### src/rtl/exec_mem_pipe.sv
// exec_mem_pipe
//   Pipeline boundary between the exec stage and the memory stage. Each
//   instruction that exec hands over is captured into a two-entry skid buffer
//   (head H, tail T). The memory stage consumes entries from H through a
//   valid/ready handshake. ALU overflow (ADD/SUB only) and misaligned word
//   accesses turn the entry into a squashed exception record.
//
// Ports
//   clk, reset          rising-edge clock, synchronous active-high reset
//   flush               discard held entries and the instruction presented now
//   ex_valid / ex_ready exec-side handshake; ex_ready is registered
//   ex_aluop            ALU operation code (selects whether overflow matters)
//   ex_alu_out          ALU result, also the load/store address
//   ex_overflow         ALU overflow flag
//   ex_pc, ex_rd        instruction PC and destination register
//   ex_regwrite, ex_memread, ex_memwrite, ex_byte   control fields
//   ex_store_data       store data
//   mem_valid / mem_ready                           memory-side handshake
//   mem_result, mem_pc, mem_store_data, mem_rd      head entry data
//   mem_regwrite, mem_memread, mem_memwrite, mem_byte  head entry control
//   mem_exc, mem_exc_cause  head exception flag, cause (01 ovf, 10 misaligned)
//   exc_pulse           one-cycle pulse after an excepting entry is captured
//   exc_pc              PC of the most recent excepting entry
module exec_mem_pipe #(
    parameter int         REG_SIZE  = 32,
    parameter int         RADDR_W   = 5,
    parameter logic [7:0] ALUOP_ADD = 8'h01,
    parameter logic [7:0] ALUOP_SUB = 8'h02
) (
    input  logic                clk,
    input  logic                reset,
    input  logic                flush,
    input  logic                ex_valid,
    output logic                ex_ready,
    input  logic [7:0]          ex_aluop,
    input  logic [REG_SIZE-1:0] ex_alu_out,
    input  logic                ex_overflow,
    input  logic [REG_SIZE-1:0] ex_pc,
    input  logic [RADDR_W-1:0]  ex_rd,
    input  logic                ex_regwrite,
    input  logic                ex_memread,
    input  logic                ex_memwrite,
    input  logic                ex_byte,
    input  logic [REG_SIZE-1:0] ex_store_data,
    output logic                mem_valid,
    input  logic                mem_ready,
    output logic [REG_SIZE-1:0] mem_result,
    output logic [REG_SIZE-1:0] mem_pc,
    output logic [REG_SIZE-1:0] mem_store_data,
    output logic [RADDR_W-1:0]  mem_rd,
    output logic                mem_regwrite,
    output logic                mem_memread,
    output logic                mem_memwrite,
    output logic                mem_byte,
    output logic                mem_exc,
    output logic [1:0]          mem_exc_cause,
    output logic                exc_pulse,
    output logic [REG_SIZE-1:0] exc_pc
);

    typedef enum logic [1:0] {ST_EMPTY, ST_ONE, ST_TWO} state_t;

    typedef struct packed {
        logic [REG_SIZE-1:0] result;
        logic [REG_SIZE-1:0] pc;
        logic [REG_SIZE-1:0] store_data;
        logic [RADDR_W-1:0]  rd;
        logic                regwrite;
        logic                memread;
        logic                memwrite;
        logic                byte_op;
        logic                exc;
        logic [1:0]          cause;
    } entry_t;

    state_t              state_reg, state_next;
    entry_t              head_reg, head_next;
    entry_t              tail_reg, tail_next;
    entry_t              in_entry;
    logic                ex_ready_reg;
    logic                exc_pulse_reg;
    logic [REG_SIZE-1:0] exc_pc_reg;
    logic                acc;
    logic                drn;
    logic                ovf;
    logic                mis;

    assign acc = ex_valid & ex_ready_reg & ~flush;
    assign drn = (state_reg != ST_EMPTY) & mem_ready & ~flush;

    // Build the record for the incoming instruction. Overflow is only
    // meaningful for ADD/SUB; other ops leave the flag undefined. Overflow
    // takes priority over misalignment when both apply.
    always_comb begin
        ovf = ex_overflow & ((ex_aluop == ALUOP_ADD) | (ex_aluop == ALUOP_SUB));
        mis = (ex_memread | ex_memwrite) & ~ex_byte & (ex_alu_out[1:0] != 2'b00);

        in_entry            = '0;
        in_entry.result     = ex_alu_out;   // JUMP result is already 0 from the ALU
        in_entry.pc         = ex_pc;
        in_entry.store_data = ex_store_data;
        in_entry.rd         = ex_rd;
        in_entry.byte_op    = ex_byte;
        if (ovf | mis) begin
            // Squash all architectural side effects of the excepting instruction.
            in_entry.regwrite = 1'b0;
            in_entry.memread  = 1'b0;
            in_entry.memwrite = 1'b0;
            in_entry.exc      = 1'b1;
            in_entry.cause    = ovf ? 2'b01 : 2'b10;
        end else begin
            in_entry.regwrite = ex_regwrite;
            in_entry.memread  = ex_memread;
            in_entry.memwrite = ex_memwrite;
        end
    end

    // Occupancy FSM. H only changes on an EMPTY fill or a drain, so the
    // memory stage sees stable fields while it stalls.
    always_comb begin
        state_next = state_reg;
        head_next  = head_reg;
        tail_next  = tail_reg;
        unique case (state_reg)
            ST_EMPTY: begin
                if (acc) begin
                    state_next = ST_ONE;
                    head_next  = in_entry;
                end
            end
            ST_ONE: begin
                if (acc & ~drn) begin
                    state_next = ST_TWO;
                    tail_next  = in_entry;
                end else if (acc & drn) begin
                    head_next  = in_entry;
                end else if (drn) begin
                    state_next = ST_EMPTY;
                end
            end
            ST_TWO: begin
                // ex_ready is low here, so no accept can coincide.
                if (drn) begin
                    state_next = ST_ONE;
                    head_next  = tail_reg;
                end
            end
            default: state_next = ST_EMPTY;
        endcase
        if (flush) begin
            state_next = ST_EMPTY;
            head_next  = '0;
            tail_next  = '0;
        end
    end

    always_ff @(posedge clk) begin
        if (reset) begin
            state_reg     <= ST_EMPTY;
            head_reg      <= '0;
            tail_reg      <= '0;
            ex_ready_reg  <= 1'b0;
            exc_pulse_reg <= 1'b0;
            exc_pc_reg    <= '0;
        end else begin
            state_reg     <= state_next;
            head_reg      <= head_next;
            tail_reg      <= tail_next;
            // Registered ready: derived from next occupancy, never from mem_ready directly.
            ex_ready_reg  <= (state_next != ST_TWO);
            exc_pulse_reg <= acc & in_entry.exc;
            if (acc & in_entry.exc) begin
                exc_pc_reg <= ex_pc;
            end
        end
    end

    assign ex_ready       = ex_ready_reg;
    assign mem_valid      = (state_reg != ST_EMPTY);
    assign mem_result     = head_reg.result;
    assign mem_pc         = head_reg.pc;
    assign mem_store_data = head_reg.store_data;
    assign mem_rd         = head_reg.rd;
    assign mem_regwrite   = head_reg.regwrite;
    assign mem_memread    = head_reg.memread;
    assign mem_memwrite   = head_reg.memwrite;
    assign mem_byte       = head_reg.byte_op;
    assign mem_exc        = head_reg.exc;
    assign mem_exc_cause  = head_reg.cause;
    assign exc_pulse      = exc_pulse_reg;
    assign exc_pc         = exc_pc_reg;

endmodule
### config.mk
export PLATFORM = asap7
export DESIGN_NAME = exec_mem_pipe
export DESIGN_NICKNAME = d
export VERILOG_FILES = /design/src/rtl/exec_mem_pipe.sv
export SDC_FILE = /design/constraint.sdc
export NUM_CORES = 1
export LEC_CHECK = 0
export BUFFER_PORTS_ARGS = -buffer_cell BUFx3_ASAP7_75t_R
export CORE_MARGIN = 3
export CORE_UTILIZATION = 40
export CORNER = WC
export DETAILED_ROUTE_END_ITERATION = 10
export GPL_ROUTABILITY_DRIVEN = 0
export HOLD_SLACK_MARGIN = 10.0
export PLACE_DENSITY = 0.74
export SYNTH_ARGS = -nofsm -noshare
export SYNTH_HDL_FRONTEND = slang
export SYNTH_SLANG_ARGS = --single-unit
### constraint.sdc
# times in ps, capacitances in fF
create_clock -name clk -period 579 [get_ports clk]
set_input_delay 173.7 -clock clk [delete_from_list [all_inputs] [get_ports clk]]
set_output_delay 173.7 -clock clk [all_outputs]
set_load 2 [all_outputs]
Word-level counts from Yosys, hierarchy flattened
Cells that the tools add are included.
{"block": "word_totals", "regBits": 252, "latch_bits": 0, "ramBits": 0, "romBits": 0, "inputBits": 119, "word_cells": 71, "mem_count": 0}
{"block": "op_classes", "n_addsub": 0, "multipliers": 0, "div_mod_pow": 0, "magnitude_cmp": 0, "eq_ne": 9, "n_shift": 0, "mux": 15, "n_bitwise": 16, "reduce_logical": 7}
{"cell": "two-way mux 108 bit", "n": 4}
{"cell": "one-hot mux 108 bit (3 select lines)", "n": 1}
{"cell": "two-way mux 2 bit", "n": 7}
{"cell": "bitwise AND 1 bit", "n": 10}
{"cell": "!= test 2 bit (second input constant)", "n": 5}
{"cell": "equality test 8 x 1 -> 1 bit (second input constant)", "n": 1}
{"cell": "equality test 8 x 2 -> 1 bit (second input constant)", "n": 1}
{"cell": "two-way mux 3 bit", "n": 2}
{"cell": "one-hot mux 2 bit (3 select lines)", "n": 1}
{"cell": "AND reduction 5 bit", "n": 1}
{"cell": "nonzero test 2 bit", "n": 2}
{"cell": "inverter 1 bit", "n": 3}
{"cell": "OR 1 bit", "n": 3}
{"cell": "nonzero test 3 bit", "n": 1}
{"cell": "equality test 2 x 1 -> 1 bit (second input constant)", "n": 1}
{"cell": "equality test 2 bit (second input constant)", "n": 1}
{"cell": "zero test 2 bit", "n": 1}
{"cell": "AND reduction 2 bit", "n": 1}
{"cell": "OR reduction 2 bit", "n": 1}

Longest topological paths before layout
Gate-level depths: netlist of run 1.
{"block": "depth", "word_depth": 9, "ltp_mapped": 8, "depth_no_buf": 4}

Worst setup path after synthesis of run 1
No wires, ideal clock.
{"block": "synth_timing", "path_kind": "in2reg", "startpoint": "input flush", "endpoint": "register head_reg (netlist bit mem_pc[4])", "setup_ps": 27.6, "arrival_time_ps": 497.5, "setup_slack_ps": 54.0, "cell_stages": 8, "path_buffers": 4, "path_cell_list": "BUFx3 -> INVx1 -> AND4x1 -> BUFx3 -> BUFx2 -> OR3x1 -> OA211x2 -> BUFx2"}
{"block": "synth_between", "elab_chain_cells": 6, "elab_cells_between_ends": 12, "classes_between": "eq/ne (4); bitwise (6); reduce/logical (2)"}
{"element": "start, declared", "line_no": "32", "rtl": "input logic flush,"}
{"element": "inverter 1 bit", "line_no": "88, 89"}
{"element": "bitwise AND 1 bit", "line_no": "89", "rtl": "assign drn = (state_reg != ST_EMPTY) & mem_ready & ~flush;"}
{"element": "inverter 1 bit", "line_no": "132", "rtl": "if (acc & ~drn) begin"}
{"element": "bitwise AND 1 bit", "line_no": "132"}
{"element": "!= test 2 bit (no line)"}
{"element": "AND reduction 5 bit (no line)"}
{"element": "end signal, assigned", "line_no": "167", "rtl": "head_reg <= head_next;"}
{"element": "end, declared", "line_no": "77", "rtl": "entry_t head_reg, head_next;"}
Several ways; a longest one is shown, not always the timed one.
A chain may end at the register's enable or synchronous reset.

Final worst setup path of run 1
{"block": "layout_timing", "startpoint": "register ex_ready_reg (netlist: ex_ready)", "endpoint": "output ex_ready"}
{"element": "start, declared", "line_no": "80", "rtl": "logic ex_ready_reg;"}
{"element": "start signal, assigned", "line_no": "170", "rtl": "ex_ready_reg <= (state_next != ST_TWO);"}
{"element": "end, declared", "line_no": "34", "rtl": "output logic ex_ready,"}
No word-level cell between the ends.

==> impl_metrics.toml, run 1 <==
[hold_path]
hold_path.class = "reg2reg"

[timing]
min_period_ps = 495.0
relSlewSlack_pct = 9.425
setup_violations = 0
rsz0062_at_grt = "no"
fin_tns_setup_ps = 0
hold_violations = 0
drv_slew = 0
clock.fmax_ghz = 2.020
tightest_slew_ps = 289.8
fin_skew_ps = 10.54
layout_worst_path_cycle_share_pct = 85.49

[die]
fp-row-count = 79
die_w_um = 27.74
dieHeight_um = 27.74
dieArea_sq_um = 769.3
start_util_pct = 40.81
core_area_sq_um = 463.0
ios = 262

[detailed_routing]
drc = 0
drt-total-wl_um = 4828
drt_pass1_iterations = 4
dr_total_vias = 13340
wire_per_inst_um = 2.765
ant_nets = 0
via_per_inst = 7.642
drtIter0Drc = 375

[placement]
portBuffers = 261
placedCellCount = 1718
dp_hpwl_um = 3380

[worst_setup_path]
required_ps = 405
setup.worst_path.start = "ex_ready$_SDFF_PP0_"
cp.arrival_ps = 321
worstSetupStartpointType = "flop"
rrSetupSlack_ps = 93
crit_type = "reg2out"
r2r-start = "state_reg[0]$_SDFF_PP0_"
critPathCapture = "ex_ready"
reg2regPathDepth = 5
r2r-end = "tail_reg[8]$_SDFFE_PP0P_"
end_kind = "output pin"
crit_fanout = 6

[clock_network]
htreeDepth = 1
post-cts-setup-buffer-count = 0
cts_tree = "done"
clk_latency_ps = 122
ctsResizeCount = 0
clk_pin_slew_ps = 23
cts_num_sinks = 252
cts_root_buffer = "BUFx8"
clockBufferDepth = 3
hold_buffers = 0
cts_buffers = 16

[global_routing]
grt_pass1_wl_um = 7056
grt_pass1_vias = 11920
grt_max_degree = 88
track_usage_pct = 7.148
grt_overflow = 0

[synthesis]
ys_seq_elements = 252
yosysSeqAreaShare_pct = 38.88
synth_fp_nets = 1742
yosysTopAreaCellShare_pct = 38.88
netlist_area_sq_um = 189.0
netlist_instances = 1623
synth_cell_types = 29
ys_warn_count = 1
yosys.area.top_type = "DFFHQNx1"
avgSynthCellArea_sq_um = 0.1164
synth.area.top_cells = "DFFHQNx1 (39%), OA211x2 (15%), BUFx2 (13%)"

[layout]
stdcell_count = 1746
antennaDiodeCount = 0
multi_input_area_sq_um = 77.51
nets = 1697
largest_register_ffs = 108
n_fill_cell = 2157
syn2layout_area_growth_pct = 5.740
drive_gt1_share_pct = 42.00
seqCellArea_sq_um = 73.53

[run_status]
run_status = "finished, final reports clean"

[power]
p_per_area_mw_per_mm2 = 4115
p_leak_nw = 2925
ir_drop_v = 0.002992

[run]
max-cap-violations = 0
[layer usage]
layer | share of wire [%] | up-vias | GRT usage, % | wire [um]
M1 | - | 5120 | - | -
M2 | 35 | 7159 | 14.74 | 1676
M3 | 44 | 868 | 13.22 | 2108
M4 | 14 | 188 | 4.218 | 698
M5 | 7.0 | 8 | 3.024 | 337
M6 | 0.17 | 0 | 0 | 8
M7 | 0 | - | 0 | 0
[critical path, cell delays in order (launching register included)]
cell and delay (ps):
DFFHQNx1 103, INVx1 52, BUFx3 45
[worst min-delay path by stage]
stage	slack, ps	depth (start not counted)	end	startpoint
after CTS	91	3	exc_pc[29]$_SDFFE_PP0P_	ex_pc[29]
after detailed placement	95	1	mem_exc_cause[0]$_SDFFE_PP0P_	mem_exc_cause[0]$_SDFFE_PP0P_
final	94	1	mem_exc_cause[0]$_SDFFE_PP0P_	mem_exc_cause[0]$_SDFFE_PP0P_
after global routing	89	3	exc_pc[26]$_SDFFE_PP0P_	ex_pc[26]
after global placement	94	1	mem_exc_cause[0]$_SDFFE_PP0P_	mem_exc_cause[0]$_SDFFE_PP0P_
after floorplan	85	1	mem_exc_cause[0]$_SDFFE_PP0P_	mem_exc_cause[0]$_SDFFE_PP0P_
[power breakdown]
group | switching [W] | internal (W)
combinational | 0.0000383 | 0.0000417
clock | 0.000146 | 0.000176
sequential | 0.00000198 | 0.000415
total | 0.000187 | 0.000633
[synthesized netlist by cell type]
cell / n
AND2x2: 5
AND3x1: 86
AND4x1: 7
AND5x1: 1
AND5x2: 1
AO21x1: 88
AO221x1: 1
AO32x1: 4
AOI211x1: 23
AOI221x1: 1
BUFx2: 337
BUFx3: 15
BUFx4f: 2
BUFx6f: 5
DFFHQNx1: 252
INVx1: 255
NAND2x1: 27
NOR2x1: 6
OA211x2: 241
OA21x2: 7
OA22x2: 1
OA31x2: 1
OAI21x1: 24
OAI22x1: 5
OR2x2: 83
OR3x1: 129
OR4x1: 12
OR5x1: 3
XNOR2x2: 1
[metrics by stage]
stage                     hold WS [ps]  instance area [sq um]   power, W  setup WS [ps]  util (%)
final                            93.91                  199.8  0.0008222          84.01     43.16
after detailed placement         95.05                  193.1  0.0005135          39.48     41.70
after floorplan                  84.95                  189.0  0.0004871          53.98         -
after CTS                        91.28                  199.8  0.0008271          81.81     43.16
after global placement           93.77                  193.1  0.0005130          43.54     41.70
after global routing             88.91                  199.8  0.0008424          69.66     43.16
[area by class of cell]
cell class / count / area share, %
clock inverter: 4 / 0.2700
clock buffer: 24 / 3.101
tap: 158 / 2.306
timing repair buffer: 296 / 13.14
multi-input combinational: 757 / 38.79
sequential: 252 / 36.79
inverter: 255 / 5.603
[placed cells by master (no fill, tap or decap), drive strengths merged]
| cell type | synthesis | routed |
|---|---|---|
| AND4 | 7 | 7 |
| OR2 | 83 | 83 |
| OA211 | 241 | 241 |
| AND2 | 5 | 5 |
| OA22 | 1 | 1 |
| CKINVDC | 0 | 1 |
| INV | 255 | 258 |
| OA31 | 1 | 1 |
| NAND2 | 27 | 27 |
| AO221 | 1 | 1 |
| OR4 | 12 | 12 |
| AOI221 | 1 | 1 |
| NOR2 | 6 | 6 |
| BUF | 359 | 320 |
| OR5 | 3 | 3 |
| OA21 | 7 | 7 |
| OAI22 | 5 | 5 |
| OAI21 | 24 | 24 |
| OR3 | 129 | 129 |
| AO21 | 88 | 88 |
| XNOR2 | 1 | 1 |
| AND3 | 86 | 86 |
| AO32 | 4 | 4 |
| DFFHQN | 252 | 252 |
| AND5 | 2 | 2 |
| AOI211 | 23 | 23 |
[logic make-up after synthesis]
| kind of cell | synth area share, % |
|---|---|
| AO/OA/AOI/OAI | 23.95 |
| flip-flops | 38.88 |
| AND/OR/NAND/NOR | 16.98 |
| XOR/XNOR | 0.08486 |
| buffers and inverters | 20.10 |
Note: power is estimated with default switching activity, not from simulation.
==> run 2: changes to the inputs <==
CTS_BUF_LIST = BUFx8_ASAP7_75t_R   (was unset)
MAX_ROUTING_LAYER = M5   (was unset)
SKIP_CTS_REPAIR_TIMING = 1   (was unset)
==> run 2 against run 1 <==
Combinational power hardly changed; first-iteration DRC count is 4.8% lower; cell count is 2.1% higher; register-to-register slack worse by 8 ps; via count hardly changed; worst hold slack worse by 2.7 ps; setup slack worse by 52 ps; sequential share of layout area is 0.41 points lower; non-clock buffer count is 11 higher; die area stayed put; clock skew is 4.4 ps lower; critical endpoint unchanged; largest cell class unchanged.
==> impl_metrics.toml, run 2 (synthesis results as in run 1) <==
[detailed_routing]
drc = 0
via_per_inst = 7.481
m3_length_um = 2050
wire_per_inst_um = 2.707
dr_total_vias = 13340
drt-m2-wl_um = 1793
drtIter0Drc = 357
drt-total-wl_um = 4827
drt_pass1_iterations = 4
ant_nets = 0
wl_m4_um = 643

[global_routing]
grt_pass1_vias = 11980
track_usage_pct = 9.406
grt_pass1_wl_um = 7067
grt_overflow = 0
grt_max_degree = 71

[timing]
layout_worst_path_cycle_share_pct = 94.53
relSlewSlack_pct = 15.33
setup_violations = 0
fin_tns_setup_ps = 0
clock.fmax_ghz = 1.827
tightest_slew_ps = 270.9
hold_violations = 0
fin_skew_ps = 6.181
drv_slew = 0
setup_slack_ps = 31.66
rsz0062_at_grt = "no"
min_period_ps = 547.3

[worst_setup_path]
crit_fanout = 14
path_depth = 2
crit_family = "flip-flops"
required_ps = 405
reg2regPathDepth = 4
r2r-start = "state_reg[0]$_SDFF_PP0_"
worst_path_max_delay_cell = "DFFHQNx1"
cp.arrival_ps = 374
crit_chain = "INVx1, BUFx3"
critPathCapture = "ex_ready"
worstSetupStartpointType = "flop"
rrSetupSlack_ps = 85
end_kind = "output pin"
crit_type = "reg2out"
cp_slowest_stage_delay_ps = 141
r2r-end = "mem_pc[17]$_SDFFE_PP0P_"
setup.worst_path.start = "ex_ready$_SDFF_PP0_"
path_buf_inv = 2

[power]
internal-power_w = 0.0006517
p_per_area_mw_per_mm2 = 4156
p_seq_share_pct = 49.7
p_leak_nw = 2966
clock_power_share_pct = 40.5
netSwitchingPower_w = 0.0001853
switching_share_pct = 22.06
power_frac_comb_pct = 9.8
ir_drop_v = 0.002280

[hold_path]
min_path_cells = 1
hold_path.class = "reg2reg"

[run_status]
run_status = "finished, final reports clean"

[layout]
stdcell_count = 1783
layout_common_cells = "BUFx3 (268), INVx1 (262), DFFHQNx1 (250), OA211x2 (241), OR3x1 (129)"
multi_input_area_sq_um = 77.51
nets = 1726
syn2layout_area_growth_pct = 6.943
antennaDiodeCount = 0
drive_gt1_share_pct = 42.83
n_fill_cell = 2250
seqCellArea_sq_um = 73.53
layout_commonest_cell = "BUFx3"
largest_register_ffs = 108

[clock_network]
cts_tree = "done"
cts_num_sinks = 252
htreeDepth = 2
clk_latency_ps = 115
clk_pin_slew_ps = 22
cts_root_buffer = "BUFx8"
cts_buffers = 34
clockBufferDepth = 3

[placement]
portBuffers = 261
placedCellCount = 1729
pre_cts_ws_ps = 28.28
dp_hpwl_um = 3462

[die]
start_util_pct = 40.81
core_area_sq_um = 463.0
die_w_um = 27.74
dieArea_sq_um = 769.3
ios = 262
dieHeight_um = 27.74
fp-row-count = 79

[run]
max-cap-violations = 0
## run 2: final cells by class
class	count	area share [%]
Multi-Input combinational cell	757	38.35
Sequential cell	252	36.38
Inverter	255	5.540
Clock buffer	42	3.636
Clock inverter	12	0.2958
Tap cell	158	2.280
Timing Repair Buffer	307	13.52
## run 2: worst min path at each step
stage | start | slack, ps | endpoint
6_report | mem_exc_cause[0]$_SDFFE_PP0P_ | 91 | mem_exc_cause[0]$_SDFFE_PP0P_
5_1_grt | ex_pc[27] | 94 | exc_pc[27]$_SDFFE_PP0P_
4_1_cts | mem_exc_cause[0]$_SDFFE_PP0P_ | 92 | mem_exc_cause[0]$_SDFFE_PP0P_
3_5_place_dp | mem_exc_cause[0]$_SDFFE_PP0P_ | 91 | mem_exc_cause[0]$_SDFFE_PP0P_
3_3_place_gp | mem_exc_cause[0]$_SDFFE_PP0P_ | 92 | mem_exc_cause[0]$_SDFFE_PP0P_
2_1_floorplan | mem_exc_cause[0]$_SDFFE_PP0P_ | 85 | mem_exc_cause[0]$_SDFFE_PP0P_
## run 2: worst reg2reg max path: cells and delay by family, from the launching register on
family | cells | stage delay [ps]
flip-flops | 1 | 116
buffers and inverters | 1 | 117
AND/OR/NAND/NOR | 1 | 145
AO/OA/AOI/OAI | 2 | 110
## run 2: power by group through the flow
| stage | sequential [W] | clock (W) | combinational [W] |
|---|---|---|---|
| 5_1_grt | 0.000418 | 0.000359 | 0.0000864 |
| 4_1_cts | 0.000418 | 0.000343 | 0.0000827 |
| 3_3_place_gp | 0.000431 | 0 | 0.0000821 |
| 3_5_place_dp | 0.000431 | 0 | 0.0000824 |
| 2_1_floorplan | 0.000431 | 0 | 0.0000565 |
| 6_report | 0.000418 | 0.000340 | 0.0000821 |
## run 2: metal layers
| metal | up-vias | part of all wire, % | global-route usage, % |
|---|---|---|---|
| M1 | 5186 | - | - |
| M2 | 7073 | 37 | 15.70 |
| M3 | 889 | 42 | 12.96 |
| M4 | 190 | 13 | 3.824 |
| M5 | 0 | 7.0 | 3.192 |
| M6 | 0 | 0 | - |
| M7 | - | 0 | - |
## run 2: metrics by stage
stage,power (W),utilization [%],area [sq um],hold slack (ps)
2_1_floorplan,0.0004871,-,189.0,84.95
3_3_place_gp,0.0005133,41.93,194.2,92.36
3_5_place_dp,0.0005136,41.93,194.2,91.32
4_1_cts,0.0008436,43.65,202.1,91.70
5_1_grt,0.0008632,43.65,202.1,94.29
6_report,0.0008399,43.65,202.1,91.22
==> run 3: changes to the inputs <==
RECOVER_POWER = 100   (was unset)
==> run 3 against run 2 <==
First-iteration DRC count is 10% higher; via count is 0.23% lower; setup slack worse by 3.3 ps; register-to-register slack worse by 53 ps; critical path depth stayed put; power is 0.39% lower; routed wire length hardly changed; global-route usage stayed put; worst hold slack better by 0.29 ps; fmax is 0.59% lower; critical path type unchanged; critical endpoint unchanged.
==> impl_metrics.toml, run 3 (synthesis results as in run 1) <==
[run_status]
run_status = "finished, final reports clean"

[layout]
antennaDiodeCount = 0
drive_gt1_share_pct = 42.83
nets = 1726
largest_register_ffs = 108
final_area_sq_um = 199.7
layout_commonest_cell = "INVx1"
syn2layout_area_growth_pct = 5.663
layout_common_cells = "INVx1 (262), DFFHQNx1 (250), OA211x2 (241), BUFx2 (169), OR3x1 (129)"

[timing]
setup_violations = 0
min_period_ps = 550.6
layout_worst_path_cycle_share_pct = 95.10
tightest_slew_ps = 273.2
fin_tns_setup_ps = 0
drv_slew = 0
rsz0062_at_grt = "no"
hold_violations = 0
relSlewSlack_pct = 14.62
clock.fmax_ghz = 1.816
fin_skew_ps = 6.800

[global_routing]
grt_max_degree = 71
grt_pass1_wl_um = 7067
track_usage_pct = 9.406
grt_pass1_vias = 11980
grt_overflow = 0

[die]
start_util_pct = 40.81
dieHeight_um = 27.74
core_area_sq_um = 463.0
fp-row-count = 79
dieArea_sq_um = 769.3
ios = 262
die_w_um = 27.74

[worst_setup_path]
crit_fanout = 14
r2r-start = "state_reg[1]$_SDFF_PP0_"
worstSetupStartpointType = "flop"
crit_chain = "INVx1, BUFx2"
required_ps = 405
setup.worst_path.start = "ex_ready$_SDFF_PP0_"
cp.arrival_ps = 377
cp_slowest_stage_delay_ps = 141
crit_type = "reg2out"
end_kind = "output pin"
worst_path_max_delay_cell = "DFFHQNx1"

[power]
p_leak_nw = 2801
p_total_w = 0.0008367
p_per_area_mw_per_mm2 = 4190
ir_drop_v = 0.002261

[detailed_routing]
drtIter0Drc = 393
m3_length_um = 2059
dr_total_vias = 13310
ant_nets = 0
routed.top_layer = "M5"
drc = 0
wl_m4_um = 661
via_per_inst = 7.463
wire_per_inst_um = 2.706
drt_pass1_iterations = 6
drt-m2-wl_um = 1774
drt-total-wl_um = 4825

[clock_network]
clk_latency_ps = 115
cts_buffers = 34
htreeDepth = 2
cts_num_sinks = 252
cts_root_buffer = "BUFx8"
clk_pin_slew_ps = 22
clockBufferDepth = 3
cts_tree = "done"

[run]
max-cap-violations = 0

[placement]
place_area_sq_um = 194.2
dp_hpwl_um = 3462
portBuffers = 261

[hold_path]
worstHoldStart = "mem_exc_cause[0]$_SDFFE_PP0P_"
hold_path.class = "reg2reg"
-- run 3: cell count changes in the layout (fill, tap and decap cells not counted) --
cell	previous run	this run
BUFx4	0	1
BUFx5	7	6
BUFx6f	10	6
INVx2	3	4
INVx4	1	0
BUFx3	268	125
BUFx2	22	169
-- run 3: metrics by stage --
step | util, % | hold slack [ps] | instances | setup WS, ps
after global placement | 41.93 | 92.36 | 1729 | 33.91
after floorplan | - | 84.95 | 1623 | 53.98
after global routing | 43.13 | 94.29 | 1783 | 7.946
after detailed placement | 41.93 | 91.32 | 1729 | 28.28
final | 43.13 | 91.51 | 1783 | 28.38
after CTS | 43.65 | 91.70 | 1783 | 25.58
-- run 3: layout make-up --
type | count | area [sq um]
fill | 2324 | 263.3
sequential | 252 | 73.53
timing repair buffer | 307 | 24.93
tap | 158 | 4.607
clock inverter | 12 | 0.5978
inverter | 255 | 11.17
clock buffer | 42 | 7.348
multi-input combinational | 757 | 77.51
-- run 3: path summary, 6_finish.rpt --
check	endpoint	slack, ps	cells after the start
max reg2reg	mem_rd[2]$_SDFFE_PP0P_	32	6
min	mem_exc_cause[0]$_SDFFE_PP0P_	92	1
max	ex_ready	28	2
min reg2reg	mem_exc_cause[0]$_SDFFE_PP0P_	92	1
-- run 3: metal layers --
layer	track usage, %	up-vias
M6	-	0
M7	-	-
M1	-	5186
M5	3.192	0
M3	12.96	889
M2	15.70	7042
M4	3.824	190
-- run 3: critical path, delay by kind of cell, from the launching register on --
| family | cells | cell delay [ps] |
|---|---|---|
| DFF | 1 | 141 |
| buffers and inverters | 2 | 121 |
-- run 3: where the power goes --
group          internal [W]  switching, W
clock              0.000195      0.000144
sequential         0.000415    0.00000219
combinational     0.0000399     0.0000378
total              0.000650      0.000184
